--- src/rtl/oled_pkg.sv ---
// Shared encodings for the OLED request arbiter: OLED_interface mode codes,
// default colour width and arbiter state encodings.
package oled_pkg;

  localparam logic [1:0] MODE_TURNON        = 2'b00;
  localparam logic [1:0] MODE_FILL_SCREEN   = 2'b01;
  localparam logic [1:0] MODE_PIXEL_DISPLAY = 2'b10;

  localparam int DEF_COLOR_BITS = 8;

  typedef enum logic [2:0] {
    ST_IDLE     = 3'd0,
    ST_ARB      = 3'd1,
    ST_WAIT_RDY = 3'd2,
    ST_ISSUE    = 3'd3,
    ST_RUN      = 3'd4,
    ST_FIN      = 3'd5,
    ST_ERR      = 3'd6
  } arb_state_e;

  function automatic logic is_valid_mode(input logic [1:0] m);
    return (m == MODE_TURNON) || (m == MODE_FILL_SCREEN) || (m == MODE_PIXEL_DISPLAY);
  endfunction

  // States that wait on the OLED and are therefore bounded by the timeout.
  function automatic logic is_timed_state(input arb_state_e s);
    return (s == ST_WAIT_RDY) || (s == ST_ISSUE) || (s == ST_RUN);
  endfunction

endpackage

--- src/rtl/rr_priority_picker.sv ---
// Combinational round-robin picker: first set request at or after ptr,
// wrapping modulo N_REQ. Returns a one-hot grant and a valid flag.
module rr_priority_picker #(
  parameter int N_REQ = 3,
  parameter int PTR_W = 2
) (
  input  logic [N_REQ-1:0] req,
  input  logic [PTR_W-1:0] ptr,
  output logic [N_REQ-1:0] gnt,
  output logic             valid
);

  logic             found;
  logic [PTR_W-1:0] idx;

  always_comb begin
    gnt   = '0;
    found = 1'b0;
    idx   = '0;
    for (int i = 0; i < N_REQ; i++) begin
      idx = PTR_W'((int'(ptr) + i) % N_REQ);
      if (!found && req[idx]) begin
        gnt[idx] = 1'b1;
        found    = 1'b1;
      end
    end
  end

  assign valid = |req;

endmodule

--- src/rtl/oled_request_arbiter.sv ---
// Shares one OLED_interface command port between N_REQ requesters: round-robin
// grant, payload latch, START/READY handshake, per-requester done/err pulses.
module oled_request_arbiter
  import oled_pkg::*;
#(
  parameter int N_REQ        = 3,
  parameter int N_COLOR_BITS = DEF_COLOR_BITS,
  parameter int PIXEL_BITS   = 64,
  parameter int SYNC_STAGES  = 2,
  parameter int TIMEOUT      = 2000000
) (
  input  logic                          i_CLK,
  input  logic                          i_RST_N,
  input  logic [N_REQ-1:0]              i_REQ,
  input  logic [2*N_REQ-1:0]            i_REQ_MODE,
  input  logic [N_COLOR_BITS*N_REQ-1:0] i_REQ_TEXT_COLOR,
  input  logic [N_COLOR_BITS*N_REQ-1:0] i_REQ_BG_COLOR,
  input  logic [PIXEL_BITS*N_REQ-1:0]   i_REQ_PIXEL,
  output logic [N_REQ-1:0]              o_GNT,
  output logic [N_REQ-1:0]              o_DONE,
  output logic [N_REQ-1:0]              o_ERR,
  output logic                          o_BUSY,
  input  logic                          i_OLED_READY,
  output logic [1:0]                    o_OLED_MODE,
  output logic                          o_OLED_START,
  output logic [N_COLOR_BITS-1:0]       o_OLED_TEXT_COLOR,
  output logic [N_COLOR_BITS-1:0]       o_OLED_BG_COLOR,
  output logic [PIXEL_BITS-1:0]         o_OLED_PIXEL
);

  localparam int          PTR_W    = (N_REQ > 1) ? $clog2(N_REQ) : 1;
  localparam logic [31:0] TMO_LAST = 32'(TIMEOUT - 1);

  arb_state_e                state_q, state_d;
  logic [PTR_W-1:0]          ptr_q, ptr_d;
  logic [31:0]               tmo_q, tmo_d;
  logic [SYNC_STAGES-1:0]    sync_q, sync_d;
  logic [N_REQ-1:0]          gnt_q, gnt_d;
  logic [N_REQ-1:0]          done_q, done_d;
  logic [N_REQ-1:0]          err_q, err_d;
  logic                      busy_q, busy_d;
  logic                      start_q, start_d;
  logic [1:0]                mode_q, mode_d;
  logic [N_COLOR_BITS-1:0]   text_q, text_d;
  logic [N_COLOR_BITS-1:0]   bg_q, bg_d;
  logic [PIXEL_BITS-1:0]     pixel_q, pixel_d;

  logic                      rdy_s;
  logic                      tmo_hit;
  logic [N_REQ-1:0]          pick_gnt;
  logic                      pick_vld;
  logic [1:0]                pick_mode;
  logic [N_COLOR_BITS-1:0]   pick_text;
  logic [N_COLOR_BITS-1:0]   pick_bg;
  logic [PIXEL_BITS-1:0]     pick_pixel;
  logic [PTR_W-1:0]          pick_ptr;

  rr_priority_picker #(
    .N_REQ (N_REQ),
    .PTR_W (PTR_W)
  ) u_picker (
    .req   (i_REQ),
    .ptr   (ptr_q),
    .gnt   (pick_gnt),
    .valid (pick_vld)
  );

  // READY comes from the SCK domain; only the last stage is used.
  always_comb begin
    sync_d[0] = i_OLED_READY;
    for (int s = 1; s < SYNC_STAGES; s++) begin
      sync_d[s] = sync_q[s-1];
    end
  end

  assign rdy_s   = sync_q[SYNC_STAGES-1];
  assign tmo_hit = (tmo_q == TMO_LAST);

  always_comb begin
    pick_mode  = '0;
    pick_text  = '0;
    pick_bg    = '0;
    pick_pixel = '0;
    pick_ptr   = '0;
    for (int k = 0; k < N_REQ; k++) begin
      if (pick_gnt[k]) begin
        pick_mode  = i_REQ_MODE[k*2 +: 2];
        pick_text  = i_REQ_TEXT_COLOR[k*N_COLOR_BITS +: N_COLOR_BITS];
        pick_bg    = i_REQ_BG_COLOR[k*N_COLOR_BITS +: N_COLOR_BITS];
        pick_pixel = i_REQ_PIXEL[k*PIXEL_BITS +: PIXEL_BITS];
        pick_ptr   = (k == N_REQ - 1) ? '0 : PTR_W'(k + 1);
      end
    end
  end

  always_ff @(posedge i_CLK) begin
    if (!i_RST_N) begin
      state_q <= ST_IDLE;
      ptr_q   <= '0;
      tmo_q   <= '0;
      sync_q  <= '0;
      gnt_q   <= '0;
      done_q  <= '0;
      err_q   <= '0;
      busy_q  <= 1'b0;
      start_q <= 1'b0;
      mode_q  <= '0;
      text_q  <= '0;
      bg_q    <= '0;
      pixel_q <= '0;
    end else begin
      state_q <= state_d;
      ptr_q   <= ptr_d;
      tmo_q   <= tmo_d;
      sync_q  <= sync_d;
      gnt_q   <= gnt_d;
      done_q  <= done_d;
      err_q   <= err_d;
      busy_q  <= busy_d;
      start_q <= start_d;
      mode_q  <= mode_d;
      text_q  <= text_d;
      bg_q    <= bg_d;
      pixel_q <= pixel_d;
    end
  end

  // Timeout takes precedence over READY in every waiting state.
  always_comb begin : next_state
    state_d = state_q;
    case (state_q)
      ST_IDLE:     if (|i_REQ) state_d = ST_ARB;
      ST_ARB: begin
        if (!pick_vld)                    state_d = ST_IDLE;
        else if (!is_valid_mode(pick_mode)) state_d = ST_ERR;
        else                              state_d = ST_WAIT_RDY;
      end
      ST_WAIT_RDY: begin
        if (tmo_hit)    state_d = ST_ERR;
        else if (rdy_s) state_d = ST_ISSUE;
      end
      ST_ISSUE: begin
        if (tmo_hit)     state_d = ST_ERR;
        else if (!rdy_s) state_d = ST_RUN;
      end
      ST_RUN: begin
        if (tmo_hit)    state_d = ST_ERR;
        else if (rdy_s) state_d = ST_FIN;
      end
      ST_FIN:  state_d = ST_IDLE;
      ST_ERR:  state_d = ST_IDLE;
      default: state_d = ST_IDLE;
    endcase
  end

  always_comb begin : output_logic
    gnt_d   = gnt_q;
    busy_d  = busy_q;
    start_d = start_q;
    done_d  = '0;
    err_d   = '0;
    mode_d  = mode_q;
    text_d  = text_q;
    bg_d    = bg_q;
    pixel_d = pixel_q;
    ptr_d   = ptr_q;
    tmo_d   = (state_d != state_q) ? '0 :
              (is_timed_state(state_q) ? tmo_q + 32'd1 : '0);
    case (state_q)
      ST_ARB: begin
        if (pick_vld) begin
          gnt_d   = pick_gnt;
          busy_d  = 1'b1;
          mode_d  = pick_mode;
          text_d  = pick_text;
          bg_d    = pick_bg;
          pixel_d = pick_pixel;
          ptr_d   = pick_ptr;
        end
      end
      ST_WAIT_RDY: if (state_d == ST_ISSUE) start_d = 1'b1;
      ST_ISSUE:    if (state_d == ST_RUN)   start_d = 1'b0;
      ST_FIN: begin
        done_d = gnt_q;
        gnt_d  = '0;
        busy_d = 1'b0;
      end
      ST_ERR: begin
        err_d   = gnt_q;
        start_d = 1'b0;
        gnt_d   = '0;
        busy_d  = 1'b0;
      end
      default: ;
    endcase
  end

  assign o_GNT             = gnt_q;
  assign o_DONE            = done_q;
  assign o_ERR             = err_q;
  assign o_BUSY            = busy_q;
  assign o_OLED_MODE       = mode_q;
  assign o_OLED_START      = start_q;
  assign o_OLED_TEXT_COLOR = text_q;
  assign o_OLED_BG_COLOR   = bg_q;
  assign o_OLED_PIXEL      = pixel_q;

endmodule

--- config.mk ---
export PLATFORM = ihp-sg13g2
export DESIGN_NAME = oled_request_arbiter
export DESIGN_NICKNAME = d
export VERILOG_FILES = /design/src/rtl/oled_pkg.sv /design/src/rtl/rr_priority_picker.sv /design/src/rtl/oled_request_arbiter.sv
export SDC_FILE = /design/constraint.sdc
export NUM_CORES = 1
export LEC_CHECK = 0
export ABC_AREA = 1
export BUFFER_PORTS_ARGS = -buffer_cell sg13g2_buf_1
export CAP_MARGIN = 20
export CELL_PAD_IN_SITES_DETAIL_PLACEMENT = 1
export CELL_PAD_IN_SITES_GLOBAL_PLACEMENT = 1
export CORE_MARGIN = 20
export CORE_UTILIZATION = 39
export DETAILED_ROUTE_END_ITERATION = 16
export PLACE_DENSITY_LB_ADDON = 0.1
export RECOVER_POWER = 100
export REMOVE_ABC_BUFFERS = 1
export SETUP_SLACK_MARGIN = 0.5
export SLEW_MARGIN = 15
export SYNTH_ARGS = -nofsm -noshare
export SYNTH_HDL_FRONTEND = slang
export SYNTH_SLANG_ARGS = --single-unit
export TNS_END_PERCENT = 30
--- constraint.sdc ---
create_clock -name i_CLK -period 3.65 [get_ports i_CLK]
set_input_delay 0.1825 -clock i_CLK [delete_from_list [all_inputs] [get_ports i_CLK]]
set_output_delay 0.1825 -clock i_CLK [all_outputs]
set_load 0.02 [all_outputs]
==> key figures, run 1 <==
Worst setup path
  • Max incr delay on CP: around 0.34 ns
  • Setup crit start kind: flop
  • Crit. End Element: flop
  • Worst Reg-to-Reg Cells: 14
  • Critical Path RT: 3.90 ns
  • Critical path type: flop to flop
  • Crit-path max FO: 5
  • Crit path cell chain: nand2_1 > nor3_1 > nand4_1 > nor3_1 > nand4_1 > nor3_2 > nand4_1 > nor3_1 > nand4_1 > nor3_1 > nand2_2 > inv_1 > a21oi_2 > nor2_2
  • FF-to-FF End: tmo_q[30]
  • Worst path top cell family by delay: simple AND/OR/NAND/NOR gates
  • FF-to-FF Start: tmo_q[0]
  • Slowest CP cell: nor3_1
  • Crit path DAT: 3.14 ns
  • Reg2reg setup slack: 0.76 ns
  • CP bufs+invs: 1

Run
  • Number of max-cap violations: 0

Yosys
  • Predominant post-synthesis flop cell: dfrbpq_1
  • Cell Area, Synth: roughly 0.012 mm²
  • Biggest area consumer among synthesized cells: dfrbpq_1
  • Post-synth top area share: 53.22%
  • Yosys synthesis warning count: 1
  • Avg Cell Area, Syn: 15.56 µm²
  • Yosys cell types: 27
  • Mapped Cells: 781
  • Top cells by area, synth: dfrbpq_1 53%, a21oi_1 13%, a22oi_1 7.3%
  • Synth Register Bits: 132
  • Sequential fraction of the synthesis area: 53.22%

Place
  • Routability cong.: 0.6652
  • PortBufs: 344
  • Placed cell areas: about 0.016 mm²
  • Post-DP HPWL: 33650 µm

Timing
  • Min Tclk post-route: approximately 2.9 ns
  • Period utilization: roughly 79%
  • Slew headroom: 84.56%
  • RSZ-0062 raised after global routing: no
  • Setup_tns: 0 ns
  • Final setup vio count: 0
  • Fin. Hold Viols: 0
  • Final hold slack: 0.02863 ns
  • Pin slew with the least headroom to its limit: 0.3872 ns
  • Max-fanout violation count: 1
  • Worst Skew: around 0.0053 ns
  • Slew Viols, Final: 0
  • Max Freq: 0.3454 GHz

Min path
  • Hold Crit Depth: 3
  • WHS Endpoint: o_OLED_PIXEL[63]
  • Worst hold path type: input pin to flop
  • Hold path start: i_REQ_PIXEL[127]

Global routing
  • Metal2 Usage GRT: between 20% and 30%
  • Largest net degree at the start of global routing: 17
  • Gr ovfl total: 0
  • Grt Metal4 use: 0%
  • Antenna violations before repair: 0
  • Vias in the first global route: 8111
  • Global route hottest layer: Metal2
  • First-pass GRT wire length: 59700 µm
  • GR Util Metal3: 18.51%
  • GRT Util Overall: a little under an eighth

Pwr
  • Power per cell area: 291.6 mW/mm²
  • Max VDD drop: between 2 and 2.5 mV
  • Leakage power: between 700 and 800 nW
  • Reg power frac: 45.4%
  • Clock power share: between 30% and 40%
  • Sw power: 1.242 mW
  • Total power: 5.041 mW
  • Comb pwr share: between 10% and 20%
  • Net Sw Frac: 24.63%
  • Pint: roughly 3.8 mW

Drt
  • Routed wire length: between 40000 and 50000 µm
  • Routed via count: between 7000 and 8000
  • Drt wl/cell: roughly 30 µm
  • Vias/cell: 5.536
  • DRC viols: 0
  • Pre-antenna DRT Iters: 5
  • Final ANT Viol Nets: 0
  • DRT iter0 DRCs: 300

Layout
  • Layout area overhead: 42.25%
  • Finished Core Util: about 58%
  • Layout Nets: between 1500 and 2000
  • Seq. cell area: 0.006467 mm²
  • Design Area, Final: about 0.017 mm²
  • Diodes inserted: 0
  • Share of layout cells above drive strength 1: 4.794%
  • Area of the multi-input gates: 0.004908 mm²
  • Fillers: 2171

Clock network
  • CTS tree: done
  • Inserted Clock Buffers: 49
  • Clk root buf: buf_8
  • Clk buf depth: 3
  • Worst-path clk slew: around 0.03 ns
  • Setup bufs post-CTS: 0
  • Post-cts sizing count: 0
  • Htree depth: 5
  • CTS sink count: 132
  • Worst skew pair latency: between 0.3 and 0.4 ns
  • Hold-fix buffers at CTS: 1

Floorplanning
  • # IOs: 345
  • Tap Count: 0
  • Die ar.: 0.04688 mm²
  • CORE AREA: 0.02996 mm²
  • Core Rows: 45
  • Die width: 216.5 µm
  • Die height: 216.5 µm
  • Starting density of the core: approximately two fifths

Status
  • Status: complete, but fails checks
  • Failing checks: max-fanout violations
[Yosys cell counts, drive strengths merged, types with 2 or more instances]
master and n:
a21oi 179, dfrbpq 132, o21ai 84, a22oi 82
buf 59, nand2 57, nor2 57, inv 54
nor3 40, nand4 12, nand3 7, nor2b 5
and2 4, nand2b 3, nor4 2
[worst max-delay path by stage]
stage                    start                 end  slack, ns  depth (start not counted)
floorplan           state_q[0]  o_OLED_BG_COLOR[0]      -0.70                          7
global placement      ptr_q[1]            tmo_q[4]       1.12                         19
detailed placement    ptr_q[1]           tmo_q[13]       0.97                         20
CTS                   ptr_q[1]            tmo_q[5]       0.92                         20
global route          tmo_q[0]           tmo_q[27]       0.30                         14
finish                tmo_q[0]           tmo_q[30]       0.76                         14
[sequential cells by signal, indices dropped and copies added (netlist names)]
register	count
o_BUSY	1
o_OLED_BG_COLOR	8
o_DONE	3
tmo_q	32
o_ERR	3
o_OLED_MODE	2
sync_q	2
o_OLED_TEXT_COLOR	8
state_q	3
o_OLED_PIXEL	64
ptr_q	2
o_GNT	3
o_OLED_START	1
[kinds of logic (layout without fill, tap and decap cells)]
group | Yosys count | in the layout | share of synthesized area [%]
AO/OA/AOI/OAI | 346 | 346 | 27.17
XOR/XNOR | 1 | 1 | 0.1195
buffers and inverters | 113 | 536 | 6.078
flip-flops | 132 | 132 | 53.22
other | 1 | 132 | 0.05973
AND/OR/NAND/NOR | 188 | 188 | 13.35
[power by group through the flow]
stage,combinational [mW],clock (mW),sequential [mW]
global route,1.01,1.93,2.30
detailed placement,0.906,0,2.30
floorplan,0.441,0,2.39
finish,0.916,1.84,2.29
global placement,0.900,0,2.29
CTS,0.917,1.85,2.29
[cells in the final DEF, fill, tap and decap left out]
master | netlist | layout
nor2b_1 | 5 | 5
nand2_2 | 4 | 3
a21oi_1 | 177 | 177
nand3b_1 | 1 | 1
nand2_1 | 53 | 54
a22oi_1 | 82 | 82
dlygate4sd3_1 | 0 | 1
nor2_1 | 52 | 52
a21oi_2 | 2 | 2
xnor2_1 | 1 | 1
inv_1 | 52 | 57
nand3_1 | 7 | 7
a221oi_1 | 1 | 1
inv_8 | 1 | 1
dfrbpq_1 | 132 | 132
buf_8 | 0 | 33
buf_16 | 0 | 16
nor3_1 | 33 | 37
nand4_1 | 12 | 12
nor4_2 | 1 | 1
nand2b_1 | 3 | 3
nor4_1 | 1 | 1
buf_1 | 58 | 428
tiehi | 1 | 132
nor3_2 | 7 | 3
and2_1 | 4 | 4
o21ai_1 | 84 | 84
nor2_2 | 5 | 5
[worst reg2reg max path: stages (launching register included)]
cell      delay, ns
dfrbpq_1       0.19
nand2_1        0.09
nor3_1         0.20
nand4_1        0.21
nor3_1         0.27
nand4_1        0.24
nor3_2         0.17
nand4_1        0.27
nor3_1         0.27
nand4_1        0.14
nor3_1         0.34
nand2_2        0.12
inv_1          0.13
a21oi_2        0.09
nor2_2         0.05
[layer usage]
| layer | wire [µm] | part of all wire (%) |
|---|---|---|
| Metal2 | 21220 | 53 |
| Metal3 | 18540 | 46 |
| Metal4 | 490 | 1.2 |
| Metal5 | 0 | 0 |
[cell type report]
type,instances,share of cell area (%)
flip-flops and latches,132,37.41
multi-input cells,535,28.39
repair buffers,429,18.06
clock buffers,49,8.701
tie cells,132,5.542
inverters,54,1.774
clock inverters,4,0.1259
[stage by stage]
stage	setup WS [ns]	cells
6_report	0.7550	1335
5_1_grt	0.3019	1335
4_1_cts	0.9182	1335
3_5_place_dp	0.9692	1281
3_3_place_gp	1.123	1281
2_1_floorplan	-0.7004	853
(Power assumes the default switching activity.)
==> inputs of run 2 (changes only) <==
--- a/config.mk
+++ b/config.mk
@@ -11,7 +11,7 @@
 export CELL_PAD_IN_SITES_DETAIL_PLACEMENT = 1
 export CELL_PAD_IN_SITES_GLOBAL_PLACEMENT = 1
 export CORE_MARGIN = 20
-export CORE_UTILIZATION = 39
+export CORE_UTILIZATION = 36
 export DETAILED_ROUTE_END_ITERATION = 16
 export PLACE_DENSITY_LB_ADDON = 0.1
 export RECOVER_POWER = 100
==> constraint.sdc (replaced) <==
create_clock -name i_CLK -period 2.7 [get_ports i_CLK]
set_input_delay 0.135 -clock i_CLK [delete_from_list [all_inputs] [get_ports i_CLK]]
set_output_delay 0.135 -clock i_CLK [all_outputs]
set_load 0.02 [all_outputs]
==> run 2 against run 1 <==
Compared with the run above: the run still ends with max-fanout violations unresolved; combinational power rose by 56%; fmax rose by 9.4%; setup slack got worse by 0.70 ns; largest cell class unchanged.
==> key figures, run 2 (same netlist as run 1, synthesis figures left out) <==
Status
  • Status: complete, but fails checks
  • Failing checks: max-fanout violations

Worst setup path
  • Most used cell, CP: buf_1
  • Critical Path RT: 2.95 ns
  • Setup crit start kind: flop
  • Crit-path max FO: 3
  • Slowest CP cell: dfrbpq_2
  • CP bufs+invs: 25
  • Crit path DAT: 2.90 ns
  • Critical Path Stages: 30
  • Worst Reg-to-Reg Cells: 30
  • Worst path top cell family by delay: buffers and inverters
  • Max incr delay on CP: 0.19 ns
  • Critical path type: flop to flop
  • Crit. End Element: flop

Drt
  • Drt wl/cell: 31.57 µm
  • Vias/cell: approximately 5.7
  • DRT iter0 DRCs: 580
  • Routed wire length: 49100 µm
  • Pre-antenna DRT Iters: 4
  • Final ANT Viol Nets: 0
  • Routed via count: 8889
  • DRC viols: 0

Place
  • PortBufs: 344
  • Routability cong.: roughly 0.64
  • Post-DP HPWL: between 30000 and 40000 µm
  • Placed cell areas: 0.01578 mm²

Min path
  • Worst hold path type: input pin to flop
  • Hold Crit Depth: 3

Layout
  • Max reg flops: 64
  • Layout area overhead: 64.97%
  • Commonest non-fill, non-tap cells in the layout: 518 x buf_1, 176 x a21oi_1, 132 x tiehi
  • Diodes inserted: 0
  • Most common library cell in the layout ignoring fill and taps: buf_1
  • Design Area, Final: 0.02005 mm²
  • Layout Nets: 1805
  • Share of layout cells above drive strength 1: 5.981%

Floorplanning
  • CORE AREA: between 0.03 and 0.04 mm²
  • Starting density of the core: 37.31%
  • # IOs: about 350
  • Tap Count: 0
  • Die height: 223.7 µm
  • Core Rows: 47
  • Die ar.: 0.05006 mm²
  • Die width: 223.7 µm

Global routing
  • First-pass GRT wire length: 69540 µm
  • Antenna violations before repair: 0
  • Largest net degree at the start of global routing: 17
  • GRT Util Overall: 12.25%
  • Gr ovfl total: 0
  • Vias in the first global route: ~9200

Pwr
  • Max VDD drop: 5.777 mV
  • Total power: roughly 7 mW
  • Power per cell area: roughly 350 mW/mm²
  • Leakage power: 744.0 nW

Clock network
  • CTS sink count: 132
  • Inserted Clock Buffers: approximately 50
  • Worst skew pair latency: 0.38 ns
  • CTS tree: done
  • Htree depth: 5
  • Clk root buf: buf_8
  • Worst-path clk slew: around 0.030 ns
  • Clk buf depth: 3

Timing
  • Max Freq: 0.3779 GHz
  • Min Tclk post-route: ~2.6 ns
  • Slew Viols, Final: 0
  • Pin slew with the least headroom to its limit: 0.4132 ns
  • Worst Skew: 0.02825 ns
  • Max-fanout violation count: 1
  • Period utilization: 98.00%
  • Fin. Hold Viols: 0
  • Final setup vio count: 0
  • RSZ-0062 raised after global routing: yes
  • Slew headroom: 83.52%

Run
  • Number of max-cap violations: 0
[run 2: power by group]
part	switching, mW	internal [mW]	total (mW)
registers	0.0983	3.00	3.10
clock network	0.734	1.76	2.49
logic	0.936	0.494	1.43
[run 2: worst paths after layout]
check,start,end,slack (ns)
hold / removal,i_REQ_PIXEL[84],o_OLED_PIXEL[20],0.001
hold reg to reg,sync_q[0],sync_q[1],0.26
setup / recovery,tmo_q[0],tmo_q[7],0.05
setup reg to reg,tmo_q[0],tmo_q[7],0.05
[run 2: worst reg2reg max path: cells and delay by family, from the launching register on]
family | cells | stage delay [ns]
and+or+nand+nor | 4 | 0.35
DFF | 1 | 0.19
buffers and inverters | 25 | 1.94
AOI/OAI and AO/OA | 1 | 0.05
[run 2: per-stage QoR]
stage | setup slack, ns | hold slack (ns) | utilization (%) | instances | setup TNS, ns
2_1_floorplan | -1.650 | 0.2144 | - | 853 | -162.53
3_3_place_gp | 0.4267 | 0.2461 | 48.43 | 1279 | 0
3_5_place_dp | 0.2553 | 0.2500 | 48.43 | 1279 | 0
4_1_cts | 0.4920 | 0.0003301 | 60.77 | 1526 | 0
5_1_grt | -0.09308 | -0.05177 | 61.55 | 1555 | -0.1444
6_report | 0.05406 | 0.001098 | 61.55 | 1555 | 0
[run 2: routing by layer]
layer | global-route usage, % | vias up | wire length (µm)
Metal4 | 0.2699 | 2 | 2232
Metal3 | 18.85 | 302 | 20640
Metal1 | - | 4305 | -
Metal5 | 0 | - | 12
Metal2 | 31.27 | 4280 | 26220
[run 2: final cells by class]
type	instances	area (µm²)
Tie cell	132	958.0
Clock inverter	4	21.77
Inverter	54	317.5
Clock buffer	49	1504
Timing Repair Buffer	649	5815
Multi-Input combinational cell	535	4961
Sequential cell	132	6472
Fill cell	2315	12530
[run 2: timing repair]
| item | 4_1_cts | 5_1_grt |
|---|---|---|
| setup endpoints to repair | 40 | 77 |
| endpoints found under the hold margin | 75 | 0 |
| setup buffers | 76 | 29 |
| gates resized for setup | 4 | 31 |
| cloned | 0 | 0 |
| hold buffers | 118 | 0 |
| pin swaps | 12 | 16 |
==> inputs of run 3 (changes only) <==
==> constraint.sdc (replaced) <==
create_clock -name i_CLK -period 2.7 [get_ports i_CLK]
set_input_delay 0.405 -clock i_CLK [delete_from_list [all_inputs] [get_ports i_CLK]]
set_output_delay 0.405 -clock i_CLK [all_outputs]
set_load 0.02 [all_outputs]
==> run 3 against run 2 <==
Compared with the run above: sequential cell count did not move; register-to-register slack improved by 0.37 ns; worst hold slack improved by 0.21 ns; clock power barely moved; die area did not move; the flow still finishes with violations (max-fanout violations); non-clock buffer count fell by 168; core utilization fell by 7.2 points; largest power group unchanged; fmax rose by 16%.
==> key figures, run 3 (same netlist as run 1, synthesis figures left out) <==
Global routing
  • First-pass GRT wire length: 60660 µm
  • Antenna violations before repair: 0
  • GRT Util Overall: 10.83%
  • Vias in the first global route: approximately 8000
  • Gr ovfl total: 0
  • Largest net degree at the start of global routing: 17

Timing
  • Final setup vio count: 0
  • Slew headroom: ~89%
  • RSZ-0062 raised after global routing: yes
  • Min Tclk post-route: 2.274 ns
  • Max Freq: 0.4398 GHz
  • Period utilization: 84.22%
  • Setup_tns: 0 ns
  • Worst Setup Slack, final: 0.4261 ns
  • Fin. Hold Viols: 0
  • Max-fanout violation count: 1
  • Pin slew with the least headroom to its limit: 0.2769 ns
  • Slew Viols, Final: 0
  • Worst Skew: 0.008679 ns
  • Final hold slack: 0.2114 ns

Worst setup path
  • Crit. End Element: flop
  • Crit-path max FO: 8
  • Crit path DAT: 2.52 ns
  • Critical path type: flop to flop
  • Setup crit start kind: flop
  • Critical Path RT: 2.94 ns

Status
  • Failing checks: max-fanout violations
  • Status: complete, but fails checks

Clock network
  • Worst skew pair latency: 0.37 ns
  • CTS sink count: around 130
  • CTS tree: done
  • Htree depth: 5
  • Hold-fix buffers at CTS: 0
  • Inserted Clock Buffers: 49
  • Worst-path clk slew: 0.03 ns
  • Clk root buf: buf_8
  • Clk buf depth: 3

Drt
  • Final ANT Viol Nets: 0
  • Metal2 wire length: 22440 µm
  • Drt wl/cell: 30.35 µm
  • WL Metal3: 18530 µm
  • DRT iter0 DRCs: ~380
  • DRC viols: 0
  • Vias/cell: roughly 5.5
  • Metal4 WL post-DR: roughly 1100 µm
  • Routed via count: 7586
  • Top layer in use: Metal4
  • Routed wire length: ~42000 µm
  • Pre-antenna DRT Iters: 4

Floorplanning
  • Die ar.: between 0.05 and 0.06 mm²
  • Tap Count: 0
  • CORE AREA: approximately 0.033 mm²
  • Die height: 223.7 µm
  • Core Rows: 47
  • # IOs: 345
  • Starting density of the core: a little under two fifths
  • Die width: around 220 µm

Layout
  • Fillers: 2413
  • Share of layout cells above drive strength 1: between 5 and 6%
  • Max reg flops: 64
  • Area of the multi-input gates: 0.004941 mm²
  • Layout area overhead: 45.79%
  • Commonest non-fill, non-tap cells in the layout: 474 x buf_1, 177 x a21oi_1, 132 x tiehi
  • Layout Nets: around 1600
  • Design Area, Final: 0.01772 mm²
  • Seq. cell area: 0.006470 mm²
  • Diodes inserted: 0
  • Most common library cell in the layout ignoring fill and taps: buf_1

Place
  • Placement Setup Slack: 0.2178 ns
  • Placed cell areas: 0.01581 mm²
  • Post-DP HPWL: 34200 µm
  • PortBufs: roughly 340
  • Routability cong.: 0.6388

Pwr
  • Leakage power: 871.0 nW
  • Power per cell area: roughly 390 mW/mm²
  • Max VDD drop: 16.33 mV

Run
  • Number of max-cap violations: 0

Min path
  • Worst hold path type: input pin to flop
[run 3: cell types whose count changed in the layout (fill, tap and decap cells not counted), moves of 2 or more]
cell           previous run  this run
buf_2                    11         6
nor3_1                   32        34
nor3_2                    8         6
buf_1                   518       474
inv_1                    53        55
inv_2                     3         1
dlygate4sd3_1           118         0
[run 3: per-layer routing]
metal	track usage, %	up-vias
Metal4	0	0
Metal1	-	3976
Metal2	27.19	3476
Metal5	0	-
Metal3	17.21	134
[run 3: stage by stage]
stage               total power, mW  util, %  cells
finish                        6.869    54.39   1387
CTS                           6.869    53.48   1347
detailed placement            4.348    48.52   1284
global placement              4.335    48.52   1284
floorplan                     3.824        -    853
global route                  7.151    54.39   1387
[run 3: cell type report]
class / instances / share of cell area [%]
Clock buffer: 49 / 8.490
Clock inverter: 4 / 0.1229
Inverter: 54 / 1.772
Multi-Input combinational cell: 535 / 27.89
Sequential cell: 132 / 36.52
Tie cell: 132 / 5.407
Timing Repair Buffer: 481 / 19.81
[run 3: worst max-delay path: stages, from the launching register on]
cell      delay [ns]
dfrbpq_1        0.20
inv_1           0.04
nand2_1         0.07
inv_1           0.10
a221oi_1        0.22
buf_1           0.12
and2_1          0.11
nand2_1         0.07
nand3b_1        0.10
buf_1           0.18
buf_1           0.21
buf_1           0.19
buf_1           0.17
buf_1           0.18
a21oi_1         0.10
a21oi_1         0.08
[run 3: path summary, 6_finish.rpt]
path                     start                to  slack [ns]  cells after the start
setup / recovery      ptr_q[1]  o_OLED_PIXEL[14]        0.43                     15
hold / removal    i_OLED_READY         sync_q[0]        0.21                      3
hold reg to reg      sync_q[0]         sync_q[1]        0.26                      2
setup reg to reg      ptr_q[1]  o_OLED_PIXEL[14]        0.43                     15
[run 3: repair_timing]
action | 4_1_cts | 5_1_grt
resized for setup | 2 | 32
endpoints found under the hold margin | 0 | 0
pin swaps | 8 | 20
setup endpoints to repair | 42 | 71
setup buffers | 10 | 40
[run 3: power breakdown]
group,internal [mW],total [mW],switching (mW)
logic,0.397,1.28,0.881
registers,3.00,3.09,0.0913
clock network,1.76,2.50,0.742
total,5.15,6.87,1.71
